`config.mk`:
```
export PLATFORM = asap7
export DESIGN_NAME = lcd_timing_gen_flat
export DESIGN_NICKNAME = d
export VERILOG_FILES = /design/src/rtl/lcd_pkg.sv /design/src/rtl/lcd_timing_gen_if.sv /design/src/rtl/lcd_sync_counter.sv /design/src/rtl/lcd_timing_gen.sv /design/src/flat_wrapper.sv
export SDC_FILE = /design/constraint.sdc
export NUM_CORES = 1
export LEC_CHECK = 0
export BUFFER_PORTS_ARGS = -buffer_cell BUFx2_ASAP7_75t_R
export CAP_MARGIN = 20
export CORE_ASPECT_RATIO = 2
export CORE_MARGIN = 1
export CORE_UTILIZATION = 40
export CORNER = BC
export CTS_CLUSTER_DIAMETER = 5
export DETAILED_ROUTE_END_ITERATION = 10
export HOLD_SLACK_MARGIN = 15.0
export PLACE_DENSITY_LB_ADDON = 0.2
export REMOVE_ABC_BUFFERS = 1
export SYNTH_ARGS = -nofsm -noshare
export SYNTH_HDL_FRONTEND = slang
export SYNTH_HIERARCHICAL = 1
export SYNTH_MINIMUM_KEEP_SIZE = 0
export SYNTH_SLANG_ARGS = --single-unit
```
`constraint.sdc`:
```
# times in ps, capacitances in fF
create_clock -name CLK_PXCLK -period 330 [get_ports CLK_PXCLK]
set_clock_uncertainty 20 [all_clocks]
set_input_delay 66 -clock CLK_PXCLK [delete_from_list [all_inputs] [get_ports CLK_PXCLK]]
set_output_delay 66 -clock CLK_PXCLK [all_outputs]
set_load 2 [all_outputs]
```
`src/rtl/lcd_pkg.sv`:
```
// Shared types and constants for the LCD timing generator.
// Provides the RGB565 pixel type, the default 800x480 panel timing and the
// colour-bar palette used when LCD_TEST_PATTERN_EN is defined.
package lcd_pkg;

  typedef struct packed {
    logic [4:0] r;
    logic [5:0] g;
    logic [4:0] b;
  } rgb565_t;

  // Default 800x480 panel timing (pixels / lines)
  localparam int LCD_H_ACTIVE = 800;
  localparam int LCD_H_FP     = 40;
  localparam int LCD_H_SYNC   = 48;
  localparam int LCD_H_BP     = 40;
  localparam int LCD_V_ACTIVE = 480;
  localparam int LCD_V_FP     = 13;
  localparam int LCD_V_SYNC   = 3;
  localparam int LCD_V_BP     = 29;
  localparam bit LCD_SYNC_POL = 1'b0;

  // Full-scale RGB565 colour-bar palette
  localparam rgb565_t COL_WHITE   = '{r: 5'h1F, g: 6'h3F, b: 5'h1F};
  localparam rgb565_t COL_YELLOW  = '{r: 5'h1F, g: 6'h3F, b: 5'h00};
  localparam rgb565_t COL_CYAN    = '{r: 5'h00, g: 6'h3F, b: 5'h1F};
  localparam rgb565_t COL_GREEN   = '{r: 5'h00, g: 6'h3F, b: 5'h00};
  localparam rgb565_t COL_MAGENTA = '{r: 5'h1F, g: 6'h00, b: 5'h1F};
  localparam rgb565_t COL_RED     = '{r: 5'h1F, g: 6'h00, b: 5'h00};
  localparam rgb565_t COL_BLUE    = '{r: 5'h00, g: 6'h00, b: 5'h1F};
  localparam rgb565_t COL_BLACK   = '{r: 5'h00, g: 6'h00, b: 5'h00};

  // Bar index (0 = leftmost) to colour
  function automatic rgb565_t bar_colour(input logic [2:0] idx);
    case (idx)
      3'd0:    return COL_WHITE;
      3'd1:    return COL_YELLOW;
      3'd2:    return COL_CYAN;
      3'd3:    return COL_GREEN;
      3'd4:    return COL_MAGENTA;
      3'd5:    return COL_RED;
      3'd6:    return COL_BLUE;
      default: return COL_BLACK;
    endcase
  endfunction

endpackage

```
`src/rtl/lcd_timing_gen_if.sv`:
```
// Bus between the LCD timing generator, its pixel FIFO and the panel pins.
//
// Handshake: RDEN is a read request with no backpressure. Every cycle RDEN
// is high the FIFO must present the next pixel on RDDATA in the following
// cycle; there is no ready/valid pair because the panel cannot stall.
// START/STOP are single-cycle frame markers for the FIFO side.
interface lcd_timing_gen_if;
  logic        ENABLE;
  logic        START;
  logic        STOP;
  logic        RDEN;
  logic [15:0] RDDATA;
  logic        LCD_DE;
  logic        LCD_HSYNC;
  logic        LCD_VSYNC;
  logic [4:0]  LCD_R;
  logic [5:0]  LCD_G;
  logic [4:0]  LCD_B;
  logic [15:0] FRAME_COUNT;

  // Timing generator side
  modport master (
    input  ENABLE, RDDATA,
    output START, STOP, RDEN, LCD_DE, LCD_HSYNC, LCD_VSYNC,
           LCD_R, LCD_G, LCD_B, FRAME_COUNT
  );

  // FIFO / controller side
  modport slave (
    output ENABLE, RDDATA,
    input  START, STOP, RDEN, LCD_DE, LCD_HSYNC, LCD_VSYNC,
           LCD_R, LCD_G, LCD_B, FRAME_COUNT
  );
endinterface

```
`src/rtl/lcd_sync_counter.sv`:
```
// One axis of the raster: wrap counter over active/front porch/sync/back
// porch with a carry-in enable. Flags decode the current count.
module lcd_sync_counter #(
  parameter int ACTIVE  = 8,
  parameter int FP      = 2,
  parameter int SYNC    = 2,
  parameter int BP      = 2,
  parameter int RST_VAL = 0,
  parameter int W       = $clog2(ACTIVE + FP + SYNC + BP)
) (
  input  logic         i_clk,
  input  logic         i_rst,
  input  logic         i_clr,
  input  logic         i_en,
  output logic [W-1:0] o_count,
  output logic         o_wrap,
  output logic         o_active,
  output logic         o_sync
);

  localparam int          TOTAL   = ACTIVE + FP + SYNC + BP;
  localparam logic [W-1:0] LAST   = W'(TOTAL - 1);
  localparam logic [W-1:0] START_V = W'(RST_VAL);
  localparam logic [31:0] ACT_END = 32'(ACTIVE);
  localparam logic [31:0] SYNC_LO = 32'(ACTIVE + FP);
  localparam logic [31:0] SYNC_HI = 32'(ACTIVE + FP + SYNC);

  logic [W-1:0] r_count;
  logic [31:0]  w_count32;

  // Count on carry-in, wrap at the end of the axis; clear returns to the idle point
  always_ff @(posedge i_clk or posedge i_rst) begin
    if (i_rst) begin
      r_count <= START_V;
    end else if (i_clr) begin
      r_count <= START_V;
    end else if (i_en) begin
      r_count <= (r_count == LAST) ? '0 : r_count + W'(1);
    end
  end

  assign w_count32 = 32'(r_count);
  assign o_count   = r_count;
  assign o_wrap    = i_en & (r_count == LAST);
  assign o_active  = (w_count32 < ACT_END);
  assign o_sync    = (w_count32 >= SYNC_LO) && (w_count32 < SYNC_HI);

endmodule

```
`src/rtl/lcd_timing_gen.sv`:
```
// LCD raster timing generator: pixel read requests to a FIFO, panel
// DE/HSYNC/VSYNC/RGB, frame markers and a completed-frame counter.
// Optional macro LCD_TEST_PATTERN_EN replaces the FIFO pixel data with
// eight vertical colour bars (RDEN timing is unchanged).
module lcd_timing_gen
  import lcd_pkg::*;
#(
  parameter int H_ACTIVE = LCD_H_ACTIVE,
  parameter int H_FP     = LCD_H_FP,
  parameter int H_SYNC   = LCD_H_SYNC,
  parameter int H_BP     = LCD_H_BP,
  parameter int V_ACTIVE = LCD_V_ACTIVE,
  parameter int V_FP     = LCD_V_FP,
  parameter int V_SYNC   = LCD_V_SYNC,
  parameter int V_BP     = LCD_V_BP,
  parameter bit SYNC_POL = LCD_SYNC_POL
) (
  input  logic              CLK_PXCLK,
  input  logic              RESET,
  lcd_timing_gen_if.master  bus
);

  localparam int   H_TOTAL   = H_ACTIVE + H_FP + H_SYNC + H_BP;
  localparam int   V_TOTAL   = V_ACTIVE + V_FP + V_SYNC + V_BP;
  localparam int   HW        = $clog2(H_TOTAL);
  localparam int   VW        = $clog2(V_TOTAL);
  localparam logic SYNC_ACT  = SYNC_POL;
  localparam logic SYNC_IDLE = ~SYNC_POL;

  logic [HW-1:0] w_h_count;
  logic [VW-1:0] w_v_count;
  logic          w_h_wrap, w_h_active, w_h_sync;
  logic          w_v_wrap_unused, w_v_active, w_v_sync;
  logic          w_clr;
  logic          w_start, w_stop_nat;

  logic          r_start, r_stop, r_rden, r_de;
  logic          r_hs_pipe, r_hs, r_vs_pipe, r_vs;
  logic [15:0]   r_frame;
  rgb565_t       w_rgb;

  // Dropping ENABLE parks both axes at the idle point (first blank line)
  assign w_clr = ~bus.ENABLE;

  lcd_sync_counter #(
    .ACTIVE(H_ACTIVE), .FP(H_FP), .SYNC(H_SYNC), .BP(H_BP),
    .RST_VAL(0), .W(HW)
  ) u_h_cnt (
    .i_clk(CLK_PXCLK), .i_rst(RESET), .i_clr(w_clr), .i_en(bus.ENABLE),
    .o_count(w_h_count), .o_wrap(w_h_wrap),
    .o_active(w_h_active), .o_sync(w_h_sync)
  );

  lcd_sync_counter #(
    .ACTIVE(V_ACTIVE), .FP(V_FP), .SYNC(V_SYNC), .BP(V_BP),
    .RST_VAL(V_ACTIVE), .W(VW)
  ) u_v_cnt (
    .i_clk(CLK_PXCLK), .i_rst(RESET), .i_clr(w_clr), .i_en(w_h_wrap),
    .o_count(w_v_count), .o_wrap(w_v_wrap_unused),
    .o_active(w_v_active), .o_sync(w_v_sync)
  );

  // START at the head of the last blank line, STOP just past the last pixel
  assign w_start    = (32'(w_h_count) == 32'd0) &&
                      (32'(w_v_count) == 32'(V_TOTAL - 1));
  assign w_stop_nat = (32'(w_h_count) == 32'(H_ACTIVE)) &&
                      (32'(w_v_count) == 32'(V_ACTIVE - 1));

  // Registered frame markers, read request and the one-cycle panel pipeline
  always_ff @(posedge CLK_PXCLK or posedge RESET) begin
    if (RESET) begin
      r_start   <= 1'b0;
      r_stop    <= 1'b0;
      r_rden    <= 1'b0;
      r_de      <= 1'b0;
      r_hs_pipe <= SYNC_IDLE;
      r_hs      <= SYNC_IDLE;
      r_vs_pipe <= SYNC_IDLE;
      r_vs      <= SYNC_IDLE;
      r_frame   <= 16'd0;
    end else if (!bus.ENABLE) begin
      // Aborting inside the active rows tells the FIFO the frame is over;
      // the in-flight pixel is discarded. Partial frames are not counted.
      r_start   <= 1'b0;
      r_stop    <= w_v_active;
      r_rden    <= 1'b0;
      r_de      <= 1'b0;
      r_hs_pipe <= SYNC_IDLE;
      r_hs      <= SYNC_IDLE;
      r_vs_pipe <= SYNC_IDLE;
      r_vs      <= SYNC_IDLE;
    end else begin
      r_start   <= w_start;
      r_stop    <= w_stop_nat;
      r_rden    <= w_h_active & w_v_active;
      r_de      <= r_rden;
      r_hs_pipe <= w_h_sync ? SYNC_ACT : SYNC_IDLE;
      r_hs      <= r_hs_pipe;
      r_vs_pipe <= w_v_sync ? SYNC_ACT : SYNC_IDLE;
      r_vs      <= r_vs_pipe;
      if (w_stop_nat) begin
        r_frame <= r_frame + 16'd1;
      end
    end
  end

`ifdef LCD_TEST_PATTERN_EN
  logic [2:0] w_bar_idx;
  logic [2:0] r_bar_read, r_bar_show;

  // Bar index of the pixel being read, only meaningful while h is active
  assign w_bar_idx = 3'((32'(w_h_count) * 32'd8) / 32'(H_ACTIVE));

  // Carry the bar index alongside RDEN -> LCD_DE
  always_ff @(posedge CLK_PXCLK or posedge RESET) begin
    if (RESET) begin
      r_bar_read <= 3'd0;
      r_bar_show <= 3'd0;
    end else if (!bus.ENABLE) begin
      r_bar_read <= 3'd0;
      r_bar_show <= 3'd0;
    end else begin
      r_bar_read <= w_bar_idx;
      r_bar_show <= r_bar_read;
    end
  end
`endif

  // Pixel colour: FIFO word (or bar colour) while DE, black otherwise
  always_comb begin
    w_rgb = '0;
    if (r_de) begin
`ifdef LCD_TEST_PATTERN_EN
      w_rgb = bar_colour(r_bar_show);
`else
      w_rgb = rgb565_t'(bus.RDDATA);
`endif
    end
  end

  assign bus.START       = r_start;
  assign bus.STOP        = r_stop;
  assign bus.RDEN        = r_rden;
  assign bus.LCD_DE      = r_de;
  assign bus.LCD_HSYNC   = r_hs;
  assign bus.LCD_VSYNC   = r_vs;
  assign bus.LCD_R       = w_rgb.r;
  assign bus.LCD_G       = w_rgb.g;
  assign bus.LCD_B       = w_rgb.b;
  assign bus.FRAME_COUNT = r_frame;

endmodule

```
`src/flat_wrapper.sv`:
```
// flat-port wrapper written by rule: the top's interface ports become plain ports
module lcd_timing_gen_flat import lcd_pkg::*;
#(
  parameter int H_ACTIVE = LCD_H_ACTIVE,
  parameter int H_FP     = LCD_H_FP,
  parameter int H_SYNC   = LCD_H_SYNC,
  parameter int H_BP     = LCD_H_BP,
  parameter int V_ACTIVE = LCD_V_ACTIVE,
  parameter int V_FP     = LCD_V_FP,
  parameter int V_SYNC   = LCD_V_SYNC,
  parameter int V_BP     = LCD_V_BP,
  parameter bit SYNC_POL = LCD_SYNC_POL
)
  (CLK_PXCLK, RESET, bus_ENABLE, bus_RDDATA, bus_START, bus_STOP, bus_RDEN, bus_LCD_DE, bus_LCD_HSYNC, bus_LCD_VSYNC, bus_LCD_R, bus_LCD_G, bus_LCD_B, bus_FRAME_COUNT);
  lcd_timing_gen_if bus_i ();
  input  logic CLK_PXCLK;
  input  logic RESET;
  input wire logic [$bits(bus_i.ENABLE)-1:0] bus_ENABLE;
  input wire logic [$bits(bus_i.RDDATA)-1:0] bus_RDDATA;
  output wire logic [$bits(bus_i.START)-1:0] bus_START;
  output wire logic [$bits(bus_i.STOP)-1:0] bus_STOP;
  output wire logic [$bits(bus_i.RDEN)-1:0] bus_RDEN;
  output wire logic [$bits(bus_i.LCD_DE)-1:0] bus_LCD_DE;
  output wire logic [$bits(bus_i.LCD_HSYNC)-1:0] bus_LCD_HSYNC;
  output wire logic [$bits(bus_i.LCD_VSYNC)-1:0] bus_LCD_VSYNC;
  output wire logic [$bits(bus_i.LCD_R)-1:0] bus_LCD_R;
  output wire logic [$bits(bus_i.LCD_G)-1:0] bus_LCD_G;
  output wire logic [$bits(bus_i.LCD_B)-1:0] bus_LCD_B;
  output wire logic [$bits(bus_i.FRAME_COUNT)-1:0] bus_FRAME_COUNT;
  assign bus_i.ENABLE = bus_ENABLE;
  assign bus_i.RDDATA = bus_RDDATA;
  assign bus_START = bus_i.START;
  assign bus_STOP = bus_i.STOP;
  assign bus_RDEN = bus_i.RDEN;
  assign bus_LCD_DE = bus_i.LCD_DE;
  assign bus_LCD_HSYNC = bus_i.LCD_HSYNC;
  assign bus_LCD_VSYNC = bus_i.LCD_VSYNC;
  assign bus_LCD_R = bus_i.LCD_R;
  assign bus_LCD_G = bus_i.LCD_G;
  assign bus_LCD_B = bus_i.LCD_B;
  assign bus_FRAME_COUNT = bus_i.FRAME_COUNT;
  lcd_timing_gen #(.H_ACTIVE(H_ACTIVE), .H_FP(H_FP), .H_SYNC(H_SYNC), .H_BP(H_BP), .V_ACTIVE(V_ACTIVE), .V_FP(V_FP), .V_SYNC(V_SYNC), .V_BP(V_BP), .SYNC_POL(SYNC_POL)) u_core (.CLK_PXCLK(CLK_PXCLK), .RESET(RESET), .bus(bus_i));
endmodule
```
==> impl_metrics.yaml, run 1 <==
outcome:
  status: "completed"
timing:
  fmax_mhz: 3630
  relSlewSlack_pct: 78.0
  rsz0062_at_grt: "no"
  final.setup.tns_ps: 0
  min_period_over_period_pct: 83.4
  hold_viol: 0
  setup_violations: 0
  fin_crit_ps: 275
  slew_viol_final: 0
  tightest_slew_ps: 70.4
worst_setup_path:
  crit_path_max_fanout: 6
  critPathKind: "flip-flop to flip-flop"
  crit_path_end_kind: "flip-flop"
  worst_ep_arrival_time_ps: 286
  crit_required_ps: 341
  reg2regPathDepth: 7
  start_kind: "flip-flop"
  timing.rr.start: "u_core/u_h_cnt/o_count[3]"
  worstSetupStartpoint: "u_core/u_h_cnt/o_count[3]"
synthesis:
  synth_area_per_cell_um2: 0.137
  synth_cells: 266
  netlist_area_um2: 36.4
  yosysWarnings: 35
cells_and_area:
  drive_gt1_share_pct: 33.3
  syn_to_final_growth_pct: 25.3
  num-nets-final: 387
  final_cell_count_no_fill: 467
  nFillCells: 510
  finish.instance_area_um2: 45.6
  diodes: 0
global_routing:
  grt_start_max_net_pins: 25
  overflow: 0
  grt_util_all_layers_pct: 6.52
  grt_first_pass_wirelength_um: 1140
  grt_pass1_vias: 2351
floorplan:
  initial_core_util_pct: 41.0
  rows: 49
  fp.dieArea_um2: 135
  chipHeight_um: 15.5
  io_pins: 57
  core_um2: 88.6
  die_x_um: 8.74
power:
  switching_share_pct: 33.2
  pwr-share-seq_pct: 48.7
  p_sw_mw: 0.101
  peakVddDrop_uv: 2610
  p_total_mw: 0.304
  internal-power_mw: 0.203
  p_leak_nw: 23.1
  power_frac_comb_pct: 13.4
  clockPowerShare_pct: 37.9
  power_density_nw_per_um2: 6670
routing:
  vias: 2483
  avgRoutedWirePerCell_um: 1.48
  drt_pre_antenna_iters: 2
  drt.antenna.violating_nets: 0
  wl_um: 693
  drt_iter0_markers: 11
  route.detailed.drc: 0
  vias_per_cell: 5.32
placement:
  dp.cells: 457
  hpwl_um: 571
  portBuffers: 56
  place_area_um2: 44.6
  gp_congestion: 0.495
clock_tree:
  post-cts-setup-buffers: 0
  cts_tree: "built"
  cts.sinks: 44
  cts_max_level: 2
  insertion_delay_ps: 43
  cts_buffer_depth: 2
  cts_root_buf: "BUFx4"
  holdBufCountCts: 2
  numCtsBuffers: 5
  ctsResizeCount: 0
  clk_pin_slew_ps: 20
min_path:
  hold_path.class: "input port to asynchronous set/reset pin"
run:
  maxCapViolations: 0
-- worst max-delay path: stages (launching register included) --
cell and delay [ps]:
DFFASRHQNx1 60, OR4x1 39, OR4x1 30, INVx1 18, NOR2x1 21, OR3x4 42, OAI21x1 11, AND3x2 20
-- worst paths after layout --
kind / slack [ps] / end
min in group CLK_PXCLK: 20 / u_core/bus.LCD_VSYNC
setup reg to reg: 55 / u_core/u_v_cnt/o_count[9]
hold / removal: 15 / u_core/u_h_cnt/o_count[8]
setup / recovery: 55 / u_core/u_v_cnt/o_count[9]
hold reg to reg: 25 / u_core/bus.LCD_HSYNC
max in group asynchronous: 231 / u_core/bus.LCD_VSYNC
-- cell type report --
cell class	instances	area (um^2)	area share, %
multi-input cells	154	16.3	35.8
tie cells	44	1.92	4.22
clock inverters	3	0.277	0.608
flip-flops and latches	44	16.7	36.6
well taps	98	2.86	6.27
inverters	59	2.61	5.73
repair buffers	60	4.40	9.66
clock buffers	5	0.510	1.12
-- cells in the final DEF (no fill, tap or decap), drive strengths merged --
cell	instances
BUF	65
INV	62
DFFASRHQN	44
TIEHI	44
AND2	25
OR3	24
OR4	22
XNOR2	21
AND3	14
NAND2	12
OAI21	11
NOR2	8
AO21	4
AND4	3
OR2	3
OR5	2
AND5	2
NAND3	1
OA21	1
AOI21	1
-- metrics by stage --
step	hold slack, ps	util [%]	setup slack [ps]
after floorplan	12.8	-	72.6
after global placement	13.5	50.4	43.9
after detailed placement	14.0	50.4	42.0
after CTS	15.8	51.4	56.7
after global routing	15.7	51.4	49.8
final	15.2	51.4	54.8
-- power groups by stage --
stage / logic (mW) / registers [mW] / clock network [mW]
after global routing: 0.0431 / 0.148 / 0.123
after floorplan: 0.0276 / 0.152 / 0
after detailed placement: 0.0408 / 0.152 / 0
after global placement: 0.0406 / 0.152 / 0
final: 0.0406 / 0.148 / 0.115
after CTS: 0.0409 / 0.148 / 0.118
-- state kept, by name (all words and copies together), names as in the netlist --
register	count
u_core/bus.START	1
u_core/r_vs_pipe	1
u_core/r_hs_pipe	1
u_core/u_v_cnt/o_count	10
u_core/bus.STOP	1
u_core/u_h_cnt/o_count	10
u_core/bus.LCD_VSYNC	1
u_core/bus.LCD_DE	1
u_core/bus.FRAME_COUNT	16
u_core/bus.LCD_HSYNC	1
u_core/bus.RDEN	1
-- routing by layer --
metal	GRT usage (%)	vias up	wire length (um)
M1	-	997	-
M2	11.7	1369	234
M3	15.3	98	391
M4	1.91	19	43
M5	2.52	0	23
M6	0	0	0
M7	0	-	0
Power figures use the tool's default switching activity.
==> run 2: changes to the inputs <==
Clock period 330 ps to 225 ps, I/O delays scaled along.
==> run 2 against run 1 <==
Net effect: critical path depth is the same; routed wire length grew 7.4%; the run now ends with setup timing unresolved; core utilization grew 5.3 points; sequential power grew 45%; critical endpoint is now u_core/bus.FRAME_COUNT[15]; global-route usage grew 0.46 points; final cell count grew 11%; largest cell class unchanged; via count grew 8.3%; design area grew 10%; die area is the same.
==> impl_metrics.yaml, run 2 (same netlist as run 1, synthesis figures left out) <==
outcome:
  status: "finished with violations"
  violations: "setup timing"
routing:
  vias_per_cell: 5.18
  avgRoutedWirePerCell_um: 1.43
  route.detailed.drc: 0
  drt_pre_antenna_iters: 2
  drt_iter0_markers: 32
  wl_um: 744
  vias: 2688
  drt.antenna.violating_nets: 0
placement:
  gp_congestion: 0.497
  dp.cells: 499
  place_ws_ps: -17.4
  portBuffers: 56
  hpwl_um: 618
cells_and_area:
  nFillCells: 501
  num-nets-final: 439
  final_cell_count_no_fill: 519
  final_common_cell: "BUFx2"
  drive_gt1_share_pct: 42.5
  largest_reg_flops: 16
  final_util_pct: 56.8
  final_cell_mix: "BUFx2, INVx1, BUFx3"
  syn_to_final_growth_pct: 38.3
  diodes: 0
floorplan:
  die_x_um: 8.74
  fp.dieArea_um2: 135
  chipHeight_um: 15.5
  core_um2: 88.6
  rows: 49
  io_pins: 57
  initial_core_util_pct: 41.0
worst_setup_path:
  crit_cells: 7
  r2r-end: "u_core/bus.FRAME_COUNT[15]"
  worst-path-buf-inv: 2
  start_kind: "flip-flop"
  worst_ep_arrival_time_ps: 255
  critPathKind: "flip-flop to flip-flop"
  timing.rr.start: "u_core/u_h_cnt/o_count[1]"
  reg2regPathDepth: 7
  path_cells: "INVx1, OR4x1, OR5x1, BUFx3, OR3x1, OR4x2, XNOR2x2"
  slowest_delay_ps: 47
  r2r_slack_ps: -19
  crit_path_max_fanout: 3
  critPathSlowestCell: "DFFASRHQNx1"
  crit_family: "simple AND/OR/NAND/NOR gates"
  crit_path_end_kind: "flip-flop"
  worstSetupStartpoint: "u_core/u_h_cnt/o_count[1]"
  critPathCapture: "u_core/bus.FRAME_COUNT[15]"
  crit_required_ps: 236
timing:
  setup_violations: 20
  final.setup.tns_ps: -201
  hold_viol: 0
  min_period_over_period_pct: 108
  rsz0062_at_grt: "yes"
  fmax_mhz: 4100
  relSlewSlack_pct: 73.5
  slew_viol_final: 0
  fin_crit_ps: 244
  post-route-worst-setup-slack_ps: -18.7
  tightest_slew_ps: 84.7
clock_tree:
  cts_buffer_depth: 2
  insertion_delay_ps: 43
  cts_max_level: 2
  numCtsBuffers: 5
  clk_pin_slew_ps: 19
  cts_root_buf: "BUFx4"
  cts_tree: "built"
  cts.sinks: 44
global_routing:
  grt_pass1_vias: 2636
  overflow: 0
  grt_util_all_layers_pct: 6.98
  grt_first_pass_wirelength_um: 1220
  grt_start_max_net_pins: 18
power:
  p_leak_nw: 29.5
  p_total_mw: 0.469
  power_density_nw_per_um2: 9320
  peakVddDrop_uv: 3710
min_path:
  hold_path.class: "input port to flip-flop"
run:
  maxCapViolations: 0
## run 2: cell count changes in the layout (fill, tap and decap cells not counted), sizes merged
cell	before	now
BUF	65	118
INV	62	61
## run 2: stage by stage
stage	area [um^2]	hold WS, ps
after floorplan	37.5	12.8
after global placement	48.4	13.2
after detailed placement	48.4	13.4
after CTS	50.1	18.8
after global routing	50.3	19.6
final	50.3	19.8
## run 2: final cells by class
class	instances	area (um^2)	area share, %
tap	98	2.86	5.68
multi-input combinational	154	16.3	32.5
clock buffer	6	0.685	1.36
clock inverter	2	0.175	0.348
timing repair buffer	112	9.00	17.9
inverter	59	2.65	5.28
tie	44	1.92	3.83
sequential	44	16.7	33.2
## run 2: where the power goes
part           internal (mW)  switching (mW)
registers              0.210         0.00541
clock network         0.0795           0.102
logic                 0.0334          0.0394
## run 2: timing repair
item / in CTS / in global routing
setup endpoints to repair: 24 / 40
hold buffers: 5 / 0
setup buffers: 6 / 2
resized for setup: 2 / 3
hold endpoints to repair: 37 / 0
pin swaps: 19 / 5
## run 2: tightest hold or removal path, delay by kind of cell
family | cells | cell delay [ps]
simple gates | 1 | 6
buf+inv | 3 | 44
## run 2: worst min path at each step
stage | from | end | slack (ps) | cells past startpoint
2_1_floorplan | u_core/r_hs_pipe | u_core/bus.LCD_HSYNC | 13 | 1
6_report | bus_ENABLE | u_core/bus.LCD_VSYNC | 20 | 4
4_1_cts | bus_ENABLE | u_core/bus.LCD_VSYNC | 19 | 4
3_5_place_dp | u_core/r_vs_pipe | u_core/bus.LCD_VSYNC | 13 | 1
3_3_place_gp | u_core/r_hs_pipe | u_core/bus.LCD_HSYNC | 13 | 1
5_1_grt | bus_ENABLE | u_core/bus.LCD_VSYNC | 20 | 4
## run 2: metal layers
layer  routed length (um)  share of wire, %  track usage [%]  vias up
M7                      0                 0                0        -
M6                      0                 0                0        0
M4                     44               5.9             1.70       21
M2                    247                33             12.4     1471
M5                     22               3.0             2.40        0
M3                    429                58             17.0       94
M1                      -                 -                -     1102
